==> src/rtl/mem_apb_router.sv <==
// mem_apb_router: steers core requests to the data cache or to an APB master port,
// with per-slave window decode, access timeout and one-cycle response.
module mem_apb_router #(
   parameter int              XLEN     = 32,
   parameter int              NSLV     = 4,
   parameter logic [XLEN-1:0] APB_BASE = 32'h4000_0000,
   parameter int              SLV_AW   = 12,
   parameter int              TIMEOUT  = 255
) (
   input  logic              m_apb_pclk_i,
   input  logic              m_apb_preset_i,
   input  logic              req_valid_i,
   output logic              req_ready_o,
   input  logic              req_write_i,
   input  logic [XLEN-1:0]   req_addr_i,
   input  logic [XLEN-1:0]   req_wdata_i,
   input  logic [XLEN/8-1:0] req_strb_i,
   output logic              resp_valid_o,
   output logic [XLEN-1:0]   resp_rdata_o,
   output logic              resp_err_o,
   output logic [XLEN-1:0]   dcache_addr_o,
   output logic              dcache_read_en_o,
   output logic              dcache_write_en_o,
   output logic [XLEN-1:0]   dcache_write_data_o,
   input  logic [XLEN-1:0]   dcache_read_data_i,
   output logic [XLEN-1:0]   m_apb_paddr_o,
   output logic              m_apb_pwrite_o,
   output logic [NSLV-1:0]   m_apb_psel_o,
   output logic              m_apb_penable_o,
   output logic [XLEN-1:0]   m_apb_pwdata_o,
   output logic [XLEN/8-1:0] m_apb_pstrb_o,
   input  logic              m_apb_pready_i,
   input  logic [XLEN-1:0]   m_apb_prdata_i,
   input  logic              m_apb_pslverr_i
);
   localparam int IW = NSLV > 1 ? $clog2(NSLV) : 1;
   localparam int OW = XLEN - 4 - SLV_AW;
   localparam int CW = $clog2(TIMEOUT + 1) > 8 ? $clog2(TIMEOUT + 1) : 8;
   typedef enum logic [2:0] {IDLE, DC_RESP, SETUP, ACCESS, RESP} state_t;
   state_t            state_q;
   logic [CW-1:0]     cnt_q;
   logic [XLEN-1:0]   paddr_q, pwdata_q, rdata_q;
   logic [XLEN/8-1:0] pstrb_q;
   logic [NSLV-1:0]   psel_q;
   logic              pwrite_q, penable_q, valid_q, err_q;
   logic              accept, is_apb;
   logic [OW-1:0]     slv;
   assign req_ready_o = state_q == IDLE && !m_apb_preset_i;
   assign accept = req_valid_i && req_ready_o;
   assign is_apb = req_addr_i[XLEN-1:XLEN-4] == APB_BASE[XLEN-1:XLEN-4];
   // Whole offset above the slave window is decoded so addresses past the last slave fault instead of aliasing.
   assign slv = req_addr_i[XLEN-5:SLV_AW];
   assign dcache_addr_o = req_addr_i;
   assign dcache_write_data_o = req_wdata_i;
   assign dcache_read_en_o = accept && !is_apb && !req_write_i;
   assign dcache_write_en_o = accept && !is_apb && req_write_i;
   assign resp_valid_o = valid_q;
   assign resp_rdata_o = rdata_q;
   assign resp_err_o = err_q;
   assign m_apb_paddr_o = paddr_q;
   assign m_apb_pwrite_o = pwrite_q;
   assign m_apb_psel_o = psel_q;
   assign m_apb_penable_o = penable_q;
   assign m_apb_pwdata_o = pwdata_q;
   assign m_apb_pstrb_o = pstrb_q;
   always_ff @(posedge m_apb_pclk_i or posedge m_apb_preset_i) begin
      if (m_apb_preset_i) begin
         state_q   <= IDLE;
         cnt_q     <= '0;
         paddr_q   <= '0;
         pwdata_q  <= '0;
         rdata_q   <= '0;
         pstrb_q   <= '0;
         psel_q    <= '0;
         pwrite_q  <= 1'b0;
         penable_q <= 1'b0;
         valid_q   <= 1'b0;
         err_q     <= 1'b0;
      end else begin
         case (state_q)
            IDLE: if (accept) begin
               if (!is_apb) begin
                  state_q <= DC_RESP;
                  valid_q <= 1'b1;
                  err_q   <= 1'b0;
                  rdata_q <= req_write_i ? '0 : dcache_read_data_i;
               end else if (slv < OW'(NSLV)) begin
                  state_q  <= SETUP;
                  cnt_q    <= '0;
                  paddr_q  <= req_addr_i;
                  pwdata_q <= req_wdata_i;
                  pstrb_q  <= req_write_i ? req_strb_i : '0;
                  pwrite_q <= req_write_i;
                  psel_q   <= NSLV'(1) << slv[IW-1:0];
               end else begin
                  state_q <= RESP;
                  valid_q <= 1'b1;
                  err_q   <= 1'b1;
                  rdata_q <= '0;
               end
            end
            SETUP: begin
               state_q   <= ACCESS;
               penable_q <= 1'b1;
            end
            ACCESS: if (m_apb_pready_i || cnt_q == CW'(TIMEOUT - 1)) begin
               state_q   <= RESP;
               psel_q    <= '0;
               penable_q <= 1'b0;
               valid_q   <= 1'b1;
               err_q     <= m_apb_pready_i ? m_apb_pslverr_i : 1'b1;
               rdata_q   <= m_apb_pready_i && !pwrite_q ? m_apb_prdata_i : '0;
            end else begin
               cnt_q <= cnt_q + 1'b1;
            end
            default: begin
               state_q <= IDLE;
               valid_q <= 1'b0;
            end
         endcase
      end
   end
endmodule
==> config.mk <==
export PLATFORM = asap7
export DESIGN_NAME = mem_apb_router
export DESIGN_NICKNAME = d
export VERILOG_FILES = /design/src/rtl/mem_apb_router.sv
export SDC_FILE = /design/constraint.sdc
export NUM_CORES = 1
export LEC_CHECK = 0
export BUFFER_PORTS_ARGS = -buffer_cell BUFx2_ASAP7_75t_R
export CAP_MARGIN = 10
export CORE_AREA = 2.5 2.5 19.6 19.8
export CORNER = TC
export DETAILED_ROUTE_END_ITERATION = 6
export DIE_AREA = 0 0 22.1 22.3
export GPL_TIMING_DRIVEN = 0
export HOLD_SLACK_MARGIN = 10.0
export PLACE_DENSITY = 0.58
export REMOVE_ABC_BUFFERS = 1
export SLEW_MARGIN = 20
export SYNTH_ARGS = -nofsm -noshare
export SYNTH_HDL_FRONTEND = slang
export SYNTH_SLANG_ARGS = --single-unit
==> constraint.sdc <==
# times in ps, capacitances in fF
create_clock -name m_apb_pclk_i -period 800 [get_ports m_apb_pclk_i]
set_clock_uncertainty 10 [all_clocks]
set_input_delay 160 -clock m_apb_pclk_i [delete_from_list [all_inputs] [get_ports m_apb_pclk_i]]
set_output_delay 160 -clock m_apb_pclk_i [all_outputs]
set_load 0.5 [all_outputs]
# [Word level (Yosys, flattened, before mapping)]
# Cells that the tools add are included.
[totals] reg_bits=119 output_inout_bits=175 elab_cells=81
[op_classes] n_addsub=1 n_lt_le_gt_ge=1 eq_ne=10 n_shift=1 mux=35 n_bitwise=1 n_reduce_logical=21
[ops] operator="2-to-1 mux 32 bit" count=6
[ops] operator="one-hot mux 32 bit (2 select lines)" count=1
[ops] operator="2-to-1 mux 8 bit" count=4
[ops] operator="2-to-1 mux 4 bit" count=5
[ops] operator="< comparator 16 x 3 -> 1 bit, second input constant" count=1
[ops] operator="one-hot mux 8 bit (2 select lines)" count=1
[ops] operator="2-to-1 mux 3 bit" count=4
[ops] operator="AND reduction 4 bit" count=3
[ops] operator="AND reduction 5 bit" count=2
[ops] operator="2-to-1 mux 1 bit" count=9
[ops] operator="one-hot mux 3 bit (3 select lines)" count=1
[ops] operator="adder 8 x 1 -> 8 bit, second input constant" count=1
[ops] operator="equality test 8 bit, second input constant" count=1
[ops] operator="!= test 2 bit, second input constant" count=4
[ops] operator="one-hot mux 4 bit (2 select lines)" count=1
[ops] operator="equality test 3 x 2 -> 1 bit, second input constant" count=2
[ops] operator="logical AND 1 bit" count=6
[ops] operator="equality test 4 x 3 -> 1 bit, second input constant" count=1
[ops] operator="logical NOT 1 bit" count=4
[ops] operator="one-hot mux 1 bit (2 select lines)" count=2
[ops] operator="AND reduction 2 bit" count=2
[ops] operator="nonzero test 2 bit" count=2
[ops] operator="<< shifter 1 x 2 -> 4 bit, first input constant" count=1
[ops] operator="logical NOT 3 bit" count=1
[ops] operator="5 further kinds" count=5

# [Longest topological paths before layout]
# Gate-level depths: netlist of run 1.
[logic_depth] ltp_word=5 depth_mapped=9 depth_no_buf=6

# [Least setup slack after synthesis of run 1]
# Ideal clock, no wire load.
[synth_path] kind="in2out" start="input port m_apb_preset_i" end="output port dcache_read_en_o" arrival_time_ps=651.4 required_time_ps=630.0 setup_slack_ps=-21.4 path_stages=3 path_cell_list="INVx1 -> AND3x1 -> AND3x1"
[synth_between] elab_chain_len=5
[synth_lines] item="from (decl)" line_no="11" rtl="input logic m_apb_preset_i,"
[synth_lines] item="logical NOT 1 bit (no line)"
[synth_lines] item="logical AND 1 bit" line_no="48" rtl="assign req_ready_o = state_q == IDLE && !m_apb_preset_i;"
[synth_lines] item="logical AND 1 bit" line_no="49" rtl="assign accept = req_valid_i && req_ready_o;"
[synth_lines] item="logical AND 1 bit (2 in series)" line_no="55" rtl="assign dcache_read_en_o = accept && !is_apb && !req_write_i;"
[synth_lines] item="to (decl)" line_no="22" rtl="output logic dcache_read_en_o,"
# Every way passes these cells.

# [Final worst setup path of run 1]
# Ends and elaborated chain as after synthesis.

==> results of run 1 <==
[final timing paths]
| kind | start | endpoint | slack (ps) | cells past startpoint |
|---|---|---|---|---|
| worst max-delay path | m_apb_preset_i | dcache_read_en_o | 308 | 5 |
| worst min-delay path | m_apb_paddr_o[30] | m_apb_paddr_o[30] | 47 | 1 |
| worst max register to register | state_q[2] | m_apb_pwdata_o[20] | 375 | 11 |
| worst min register to register | m_apb_paddr_o[30] | m_apb_paddr_o[30] | 47 | 1 |
| max in group asynchronous | m_apb_preset_i | m_apb_pwdata_o[5] | 597 | 3 |
| min in group asynchronous | m_apb_preset_i | m_apb_paddr_o[2] | 86 | 2 |
[synth_stat cells, types with 2 or more instances]
| cell | instances | area share |
|---|---|---|
| INVx1 | 130 | 0.066 |
| DFFASRHQNx1 | 119 | 0.53 |
| BUFx2 | 86 | 0.073 |
| OA21x2 | 81 | 0.096 |
| NAND2x1 | 50 | 0.051 |
| AO221x1 | 28 | 0.048 |
| AND2x2 | 19 | 0.019 |
| AO21x1 | 19 | 0.019 |
| AND3x1 | 18 | 0.018 |
| OAI21x1 | 8 | 0.011 |
| OR3x1 | 7 | 0.0071 |
| BUFx6f | 6 | 0.010 |
| OA211x2 | 5 | 0.0068 |
| OR4x1 | 5 | 0.0059 |
| AND5x1 | 4 | 0.0054 |
| AO221x2 | 4 | 0.0075 |
| AND4x1 | 3 | 0.0036 |
| AOI21x1 | 3 | 0.0041 |
| NOR2x1 | 3 | 0.0031 |
| NOR3x1 | 2 | 0.0037 |
| OR4x2 | 2 | 0.0027 |
[power by group through the flow]
stage	Combinational (W)	Clock, W	Sequential [W]
after global placement	0.000255	0	0.000220
after floorplan	0.000178	0	0.000218
after detailed placement	0.000258	0	0.000219
final	0.000254	0.000202	0.000216
after global routing	0.000270	0.000213	0.000218
after CTS	0.000258	0.000206	0.000216
[per-layer routing]
metal | GRT usage | vias up | part of all wire
M7 | 0 | - | 0
M6 | 0 | 0 | 0
M5 | 0.03107 | 2 | 0.072
M4 | 0.05734 | 153 | 0.18
M3 | 0.1031 | 492 | 0.38
M2 | 0.1269 | 3675 | 0.36
M1 | - | 2520 | -
[state kept, by name, summed over array words and instances, names as in the netlist, 3 cells and up]
signal	cells
m_apb_psel_o	4
state_q	3
m_apb_paddr_o	32
cnt_q	8
m_apb_pwdata_o	32
m_apb_pstrb_o	4
resp_rdata_o	32
[cell families (layout without fill, tap and decap cells)]
logic type                count (synthesis)  after routing  share of synthesized area
buffers and inverters                   223            486                     0.1504
AOI/OAI and AO/OA                       149            149                     0.1941
and+or+nand+nor                         118            118                     0.1277
other                                     1            119                  0.0005094
xor gates and xnor gates                  1              1                   0.001868
DFF                                     119            119                     0.5254
[per-stage QoR]
step                      hold slack (ps)    util  total power [W]  std cells  area [um^2]
after floorplan                     43.90       -        0.0003958        636        83.79
after global placement              46.35  0.3809        0.0004751       1074        110.2
after detailed placement            46.97  0.3891        0.0004765       1086        112.6
after CTS                           46.79  0.4077        0.0006802       1118        118.0
after global routing                47.18  0.4077        0.0007008       1118        118.0
final                               46.79  0.4077        0.0006731       1118        118.0
[area by class of cell]
class / instances / area, um^2 / area share
Sequential cell: 119 / 45.11 / 0.3824
Multi-Input combinational cell: 268 / 27.79 / 0.2356
Timing Repair Buffer: 324 / 25.08 / 0.2126
Inverter: 130 / 5.730 / 0.04858
Tie cell: 119 / 5.205 / 0.04413
Clock buffer: 28 / 5.059 / 0.04289
Tap cell: 126 / 3.674 / 0.03115
Clock inverter: 4 / 0.3062 / 0.002596
==> out/metrics.cfg, run 1 <==
[placed_design]
post-place-ws_ps = 251.9
port-buffer-count = 312
dp_hpwl_um = 2203
globalplace.congestion = 0.5450

[worst_setup_path]
crit_chain = BUFx2 -> INVx4 -> AND3x1 -> AND3x1 -> BUFx2
crit_family = buffers and inverters
path_class = primary input to output port
critical_path_arrival_ps = 322
critPathBufInv = 3
worst_setup_path_start_kind = primary input
cp.required_ps = 630
critPathSlowestCell = AND3x1
cp-end-kind = output port
slowest_delay_ps = 46
cp_max_fo = 36

[timing]
finalSetupTns_ps = 0
slew_headroom = 0.3014
fin_crit_sh = 0.6145
slew_violations = 0
min_period_ps = 491.6
fin_ws_ps = 308.4
setup-violations-final = 0
tightestPinTransition_ps = 223.5
rsz0062_at_grt = no
fmax_mhz = 2034
finalHoldViolations = 0

[clock_tree]
postCtsSetupRepairBufs = 0
cts-root-buf = BUFx4
cts_sinks = 119
clk_pin_slew_ps = 13
clock_latency_ps = 84
cts-buffers-inserted = 17
cts_resized = 0
tritoncts = done
cts_hold_buffers = 0
htreeDepth = 4
clk_path_buf_depth = 2

[layout]
final_common_cell = BUFx2
syn_to_final_growth_pct = 37.37
final_nets = 1117
drive_gt1_frac = 0.4758
insertedDiodeCount = 0
layout_common_cells = 316 x BUFx2, 129 x INVx1, 119 x DFFASRHQNx1, 119 x TIEHIx1, 81 x OA21x2
n_fill_cell = 1551

[pwr]
peakVddDrop_uv = 1887
power.switching_w = 0.0002079
seqPwrFrac = 0.321
p_comb_frac = 0.378
p_clk_frac = 0.301
p_int_w = 0.0004651
power_density_nw_per_um2 = 5707
netSwitchingFraction = 0.3089
leakagePower_nw = 97.17

[global_routing]
gr-usage-all-layers = 0.06348
grt_overflow = 0
grt_max_degree = 47
grt_pass1_wl_um = 3855
grt_pass1_vias = 6256

[detailed_routing]
avgRoutedWirePerCell_um = 2.407
wl_m3_um = 1036
m4_length_um = 488
vias = 6842
ant_nets = 0
drt_iter0_markers = 135
wl_um = 2691
drcViolationCount = 0
first_pass_iters = 4
vias_per_cell = 6.120
wl_m2_um = 970

[synth]
synth.avg_cell_area_um2 = 0.1405
dominantRegCellSynth = DFFASRHQNx1
synth_cells = 611
ys_seq_area_frac = 0.5254
ys_seq_elements = 119
synth_cell_types = 30
netlist_area_um2 = 85.86
yosysWarningCount = 1
async_reset_ff_frac = 1.000

[floorplan]
design.die.area_um2 = 492.8
die-height_um = 22.30
start_util = 0.2968
chipWidth_um = 22.10
core_area_um2 = 289.3
rows = 63
io_pins = 313

[flow_run]
cap_violations = 0

[worst_hold_path]
hold_path_class = flip-flop to flip-flop

[status]
status = completed

Note: power is estimated with default switching activity, not from simulation.
==> run 2, diff against run 1 <==
==> constraint.sdc (replaced) <==
# times in ps, capacitances in fF
create_clock -name m_apb_pclk_i -period 400 [get_ports m_apb_pclk_i]
set_clock_uncertainty 10 [all_clocks]
set_input_delay 80 -clock m_apb_pclk_i [delete_from_list [all_inputs] [get_ports m_apb_pclk_i]]
set_output_delay 80 -clock m_apb_pclk_i [all_outputs]
set_load 0.5 [all_outputs]
==> run 2 against run 1 <==
Core utilization up 1.4 points. Sequential cell count unchanged. Die area unchanged. Register-to-register slack worse by 360 ps. Combinational power up 110%. Worst hold slack worse by 28 ps. Critical path depth up 1. Sequential share of layout area down 1.3 points. Setup slack worse by 300 ps. Count of clock-buffer cells in the layout unchanged. Routed wire length up 4.9%. Clock power up 100%. Critical path type is now flip-flop to flip-flop.
==> out/metrics.cfg, run 2 (same netlist as run 1, synthesis figures left out) <==
[worst_hold_path]
hold_path_class = primary input to flip-flop
hold_depth = 2
hold_path_end = m_apb_paddr_o[12]
hp-start = req_addr_i[12]

[timing]
slew_violations = 0
fin_crit_sh = 0.9690
tightestPinTransition_ps = 124.2
rsz0062_at_grt = no
hold_ws_ps = 18.42
setup-violations-final = 0
finalHoldViolations = 0
fmax_mhz = 2580
slew_headroom = 0.6119
min_period_ps = 387.6

[worst_setup_path]
critPathSlowestCell = OR4x1
critPathBufInv = 0
r2r-end = resp_rdata_o[7]
crit_chain = OR4x1 -> OR5x1 -> AND3x2 -> OR4x1 -> AO221x1 -> OA21x2
slowest_delay_ps = 85
r2r-start = cnt_q[3]
cp.depth = 6
cp.required_ps = 466
cp-end-kind = flip-flop
critical_path_arrival_ps = 454
r2r_cells = 6
crit_family = simple AND/OR/NAND/NOR gates
cpMostUsedCell = OR4x1
r2r_slack_ps = 12
cp_max_fo = 17
path_class = flip-flop to flip-flop
worst_setup_path_start_kind = flip-flop

[status]
status = completed

[layout]
layout_common_cells = 361 x BUFx2, 128 x INVx1, 119 x DFFASRHQNx1, 119 x TIEHIx1, 81 x OA21x2
final_nets = 1168
syn_to_final_growth_pct = 42.21
final_common_cell = BUFx2
n_fill_cell = 1538
insertedDiodeCount = 0
drive_gt1_frac = 0.5062
final_cell_count_no_fill = 1169

[pwr]
peakVddDrop_uv = 3780
power_density_nw_per_um2 = 11240
leakagePower_nw = 101.9

[global_routing]
grt_pass1_vias = 6488
grt_overflow = 0
gr-usage-all-layers = 0.06653
grt_pass1_wl_um = 4039
grt_max_degree = 47

[flow_run]
cap_violations = 0

[detailed_routing]
vias = 7060
ant_nets = 0
wl_um = 2822
vias_per_cell = 6.039
drt_iter0_markers = 156
first_pass_iters = 4
drcViolationCount = 0
avgRoutedWirePerCell_um = 2.414

[clock_tree]
tritoncts = done
clk_pin_slew_ps = 14
htreeDepth = 4
clk_path_buf_depth = 2
clock_latency_ps = 84
cts-buffers-inserted = 17
cts-root-buf = BUFx4
cts_sinks = 119

[placed_design]
dp.cells = 1086
dp_hpwl_um = 2203
globalplace.congestion = 0.5450
port-buffer-count = 312

[floorplan]
core_area_um2 = 289.3
io_pins = 313
start_util = 0.2968
design.die.area_um2 = 492.8
die-height_um = 22.30
chipWidth_um = 22.10
rows = 63

-- run 2: repair_timing --
action,in CTS,in global routing
hold endpoints to repair,69,6
hold buffers,39,6
pin swaps,3,2
setup buffers,1,3
setup endpoints to repair,37,36
gates resized for setup,5,3
gates cloned,2,0
-- run 2: worst max path at each step --
stage / start / end / slack (ps)
after floorplan: m_apb_preset_i / m_apb_paddr_o[0] / -610
after global placement: m_apb_preset_i / m_apb_pwdata_o[19] / -849
after detailed placement: m_apb_preset_i / m_apb_pwdata_o[20] / -68
after CTS: state_q[2] / resp_rdata_o[22] / 2
after global routing: state_q[1] / m_apb_pwdata_o[20] / 2
final: cnt_q[3] / resp_rdata_o[7] / 12
-- run 2: routing by layer --
| metal | vias to the layer above | routed length [um] | GRT usage |
|---|---|---|---|
| M1 | 2628 | - | - |
| M2 | 3796 | 1047 | 0.1351 |
| M3 | 482 | 1124 | 0.1113 |
| M4 | 152 | 464 | 0.05584 |
| M5 | 2 | 186 | 0.03027 |
| M6 | 0 | 0 | 0 |
| M7 | - | 0 | 0 |
-- run 2: power breakdown --
group          internal (W)  switching, W  leakage (nW)  total, W
registers          0.000399     0.0000336          21.4  0.000433
clock network      0.000258      0.000146          7.72  0.000405
logic              0.000285      0.000250          72.8  0.000535
-- run 2: layout make-up --
cell class                      count  area, um^2  share of cell area
Clock buffer                       28       5.059             0.04143
Clock inverter                      4      0.3062            0.002507
Inverter                          130       5.745             0.04704
Multi-Input combinational cell    270       28.18              0.2308
Sequential cell                   119       45.11              0.3694
Tap cell                          126       3.674             0.03009
Tie cell                          119       5.205             0.04263
Timing Repair Buffer              373       28.82              0.2361
-- run 2: worst reg2reg max path, stage delays in order, from the launching register on --
cell and delay, ps:
DFFASRHQNx1 74, OR4x1 43, OR5x1 61, AND3x2 38
OR4x1 87, AO221x1 50, OA21x2 19
-- run 2: stage by stage --
| stage | utilization | worst slack [ps] | instance area, um^2 | setup TNS (ps) | total power, W |
|---|---|---|---|---|---|
| finish | 0.4220 | 12.39 | 122.1 | 0 | 0.001373 |
| global route | 0.4220 | 2.246 | 122.1 | 0 | 0.001428 |
| CTS | 0.4195 | 1.901 | 121.4 | 0 | 0.001383 |
| detailed placement | 0.3891 | -68.08 | 112.6 | -1439 | 0.0009528 |
| global placement | 0.3809 | -848.8 | 110.2 | -95691 | 0.0009501 |
| floorplan | - | -609.9 | 83.79 | -57820 | 0.0007914 |
==> run 3, diff against run 2 <==
--- a/config.mk
+++ b/config.mk
@@ -5,15 +5,16 @@
 export SDC_FILE = /design/constraint.sdc
 export NUM_CORES = 1
 export LEC_CHECK = 0
+export ABC_AREA = 1
 export BUFFER_PORTS_ARGS = -buffer_cell BUFx2_ASAP7_75t_R
 export CAP_MARGIN = 10
-export CORE_AREA = 2.5 2.5 19.6 19.8
+export CORE_AREA = 2.5 2.5 21.4 21.6
 export CORNER = TC
 export DETAILED_ROUTE_END_ITERATION = 6
-export DIE_AREA = 0 0 22.1 22.3
+export DIE_AREA = 0 0 23.9 24.1
 export GPL_TIMING_DRIVEN = 0
 export HOLD_SLACK_MARGIN = 10.0
-export PLACE_DENSITY = 0.58
+export PLACE_DENSITY = 0.57
 export REMOVE_ABC_BUFFERS = 1
 export SLEW_MARGIN = 20
 export SYNTH_ARGS = -nofsm -noshare
==> run 3 against run 2 <==
Routed wire length grew 12%. Via count increased by 15%. Area after synthesis up 23%. Largest power group unchanged. Global-route usage shrank 0.25 points. Register-to-register slack better by 8 ps.
==> out/metrics.cfg, run 3 <==
[status]
status = completed

[synth]
dominantRegCellSynth = DFFASRHQNx1
synth_area_leaders = DFFASRHQNx1 43%, NAND2x1 11%, NAND3x1 7.0%
synth_cells = 807
synth.avg_cell_area_um2 = 0.1305
yosysMostFrequentCell = INVx1
netlist_area_um2 = 105.3
async_reset_ff_frac = 1.000
ys_seq_elements = 119
synth_top_area_frac = 0.4284
ys_seq_area_frac = 0.4284
synth_cell_types = 22
yosysWarningCount = 1
synth_top_area_cell = DFFASRHQNx1
netlist_top_cells_count = 136 x INVx1, 131 x NAND2x1, 119 x DFFASRHQNx1

[timing]
finalHoldViolations = 0
slew_headroom = 0.3437
tightestPinTransition_ps = 210.0
slew_violations = 0
fin_crit_sh = 0.9705
fmax_mhz = 2576
setup-violations-final = 0
rsz0062_at_grt = no
min_period_ps = 388.2

[global_routing]
grt_pass1_vias = 7610
grt_pass1_wl_um = 4625
grt_max_degree = 47
gr-usage-all-layers = 0.06401
grt_overflow = 0

[floorplan]
io_pins = 313
chipWidth_um = 23.90
core_area_um2 = 356.2
die-height_um = 24.10
rows = 70
start_util = 0.2956
design.die.area_um2 = 576.0

[detailed_routing]
wl_m3_um = 1304
drt_iter0_markers = 156
wl_m2_um = 1135
first_pass_iters = 4
drcViolationCount = 0
ant_nets = 0
wl_um = 3163
m4_length_um = 487
vias = 8122
vias_per_cell = 6.070
avgRoutedWirePerCell_um = 2.364

[worst_setup_path]
cp.required_ps = 310
startpoint = state_q[2]
r2r-start = state_q[2]
cp-end-kind = output port
worst_setup_path_start_kind = flip-flop
path_class = flip-flop to output port
cp_max_fo = 8
critical_path_arrival_ps = 298

[clock_tree]
tritoncts = done
clk_path_buf_depth = 2
cts-root-buf = BUFx4
cts_sinks = 119
cts-buffers-inserted = 17
clock_latency_ps = 84
clk_pin_slew_ps = 16
htreeDepth = 4

[layout]
final_area_um2 = 140.6
insertedDiodeCount = 0
drive_gt1_frac = 0.3548
layout_common_cells = 321 x BUFx2, 135 x INVx1, 130 x NAND2x1, 119 x DFFASRHQNx1, 119 x TIEHIx1
n_fill_cell = 1835
final_nets = 1323
final_cell_count_no_fill = 1338
syn_to_final_growth_pct = 33.49
final_common_cell = BUFx2

[placed_design]
dp.cells = 1300
dp_hpwl_um = 2609
placed_cell_area_um2 = 135.0
globalplace.congestion = 0.5350
port-buffer-count = 312

[pwr]
leakagePower_nw = 109.6
power_density_nw_per_um2 = 10330
peakVddDrop_uv = 4187

[flow_run]
cap_violations = 0

[worst_hold_path]
hp-start = req_wdata_i[16]
hold_path_class = primary input to flip-flop

## run 3: report_power, final
group	internal (W)	leakage [nW]	switching [W]	total (W)
Sequential	0.000305	17.5	0.0000197	0.000325
Combinational	0.000275	84.9	0.000468	0.000743
Clock	0.000226	7.15	0.000158	0.000384
## run 3: kinds of logic after synthesis
logic type             Yosys count  synth area share
and+or+nand+nor                288            0.2739
DFF                            119            0.4284
buffers and inverters          251            0.1400
AOI/OAI and AO/OA              148            0.1573
other                            1         0.0004154
## run 3: what timing repair did
action / CTS / global route
resized for setup: 2 / 2
endpoints found under the setup margin: 4 / 69
hold buffers: 5 / 0
pin swaps: 0 / 1
hold endpoints to repair: 35 / 0
setup buffers: 0 / 1
## run 3: critical path, stage by stage (launching register included)
cell         delay (ps)
DFFASRHQNx1          67
AND3x2               52
AND3x2               47
AND3x1               29
BUFx2                19
## run 3: layout make-up
class | instances | area [um^2] | area share
multi-input combinational | 436 | 45.49 | 0.3236
sequential | 119 | 45.11 | 0.3209
timing repair buffer | 353 | 29.47 | 0.2096
inverter | 139 | 6.182 | 0.04398
tie | 119 | 5.205 | 0.03703
clock buffer | 24 | 4.272 | 0.03039
tap | 140 | 4.082 | 0.02904
clock inverter | 8 | 0.7582 | 0.005394
## run 3: worst paths after layout
kind                       slack [ps]            endpoint  depth (start not counted)
max                                12   dcache_write_en_o                          4
min                                20  m_apb_pwdata_o[16]                          3
max reg2reg                        20            cnt_q[1]                          8
min reg2reg                        46   m_apb_paddr_o[30]                          1
max in group asynchronous         242   m_apb_paddr_o[17]                          4
min in group asynchronous          26  m_apb_pwdata_o[21]                          3
## run 3: per-stage QoR
stage                     setup slack, ps  hold WS (ps)    util  power [W]  TNS (ps)
after global routing                1.190         14.76  0.3946   0.001519         0
final                               11.81         19.62  0.3946   0.001453         0
after detailed placement           -77.31         46.62  0.3790   0.001081     -5650
after floorplan                    -467.1         43.90       -  0.0008149    -42582
after global placement             -714.6         46.12  0.3612  0.0009927    -82177
after CTS                          0.9968         16.75  0.3943   0.001473         0
## run 3: per-layer routing
layer	global-route usage	vias to the layer above	part of all wire
M1	-	3106	-
M2	0.1324	4351	0.36
M3	0.1114	514	0.41
M4	0.04593	147	0.15
M5	0.02854	4	0.074
M6	0	0	0
M7	0	-	0
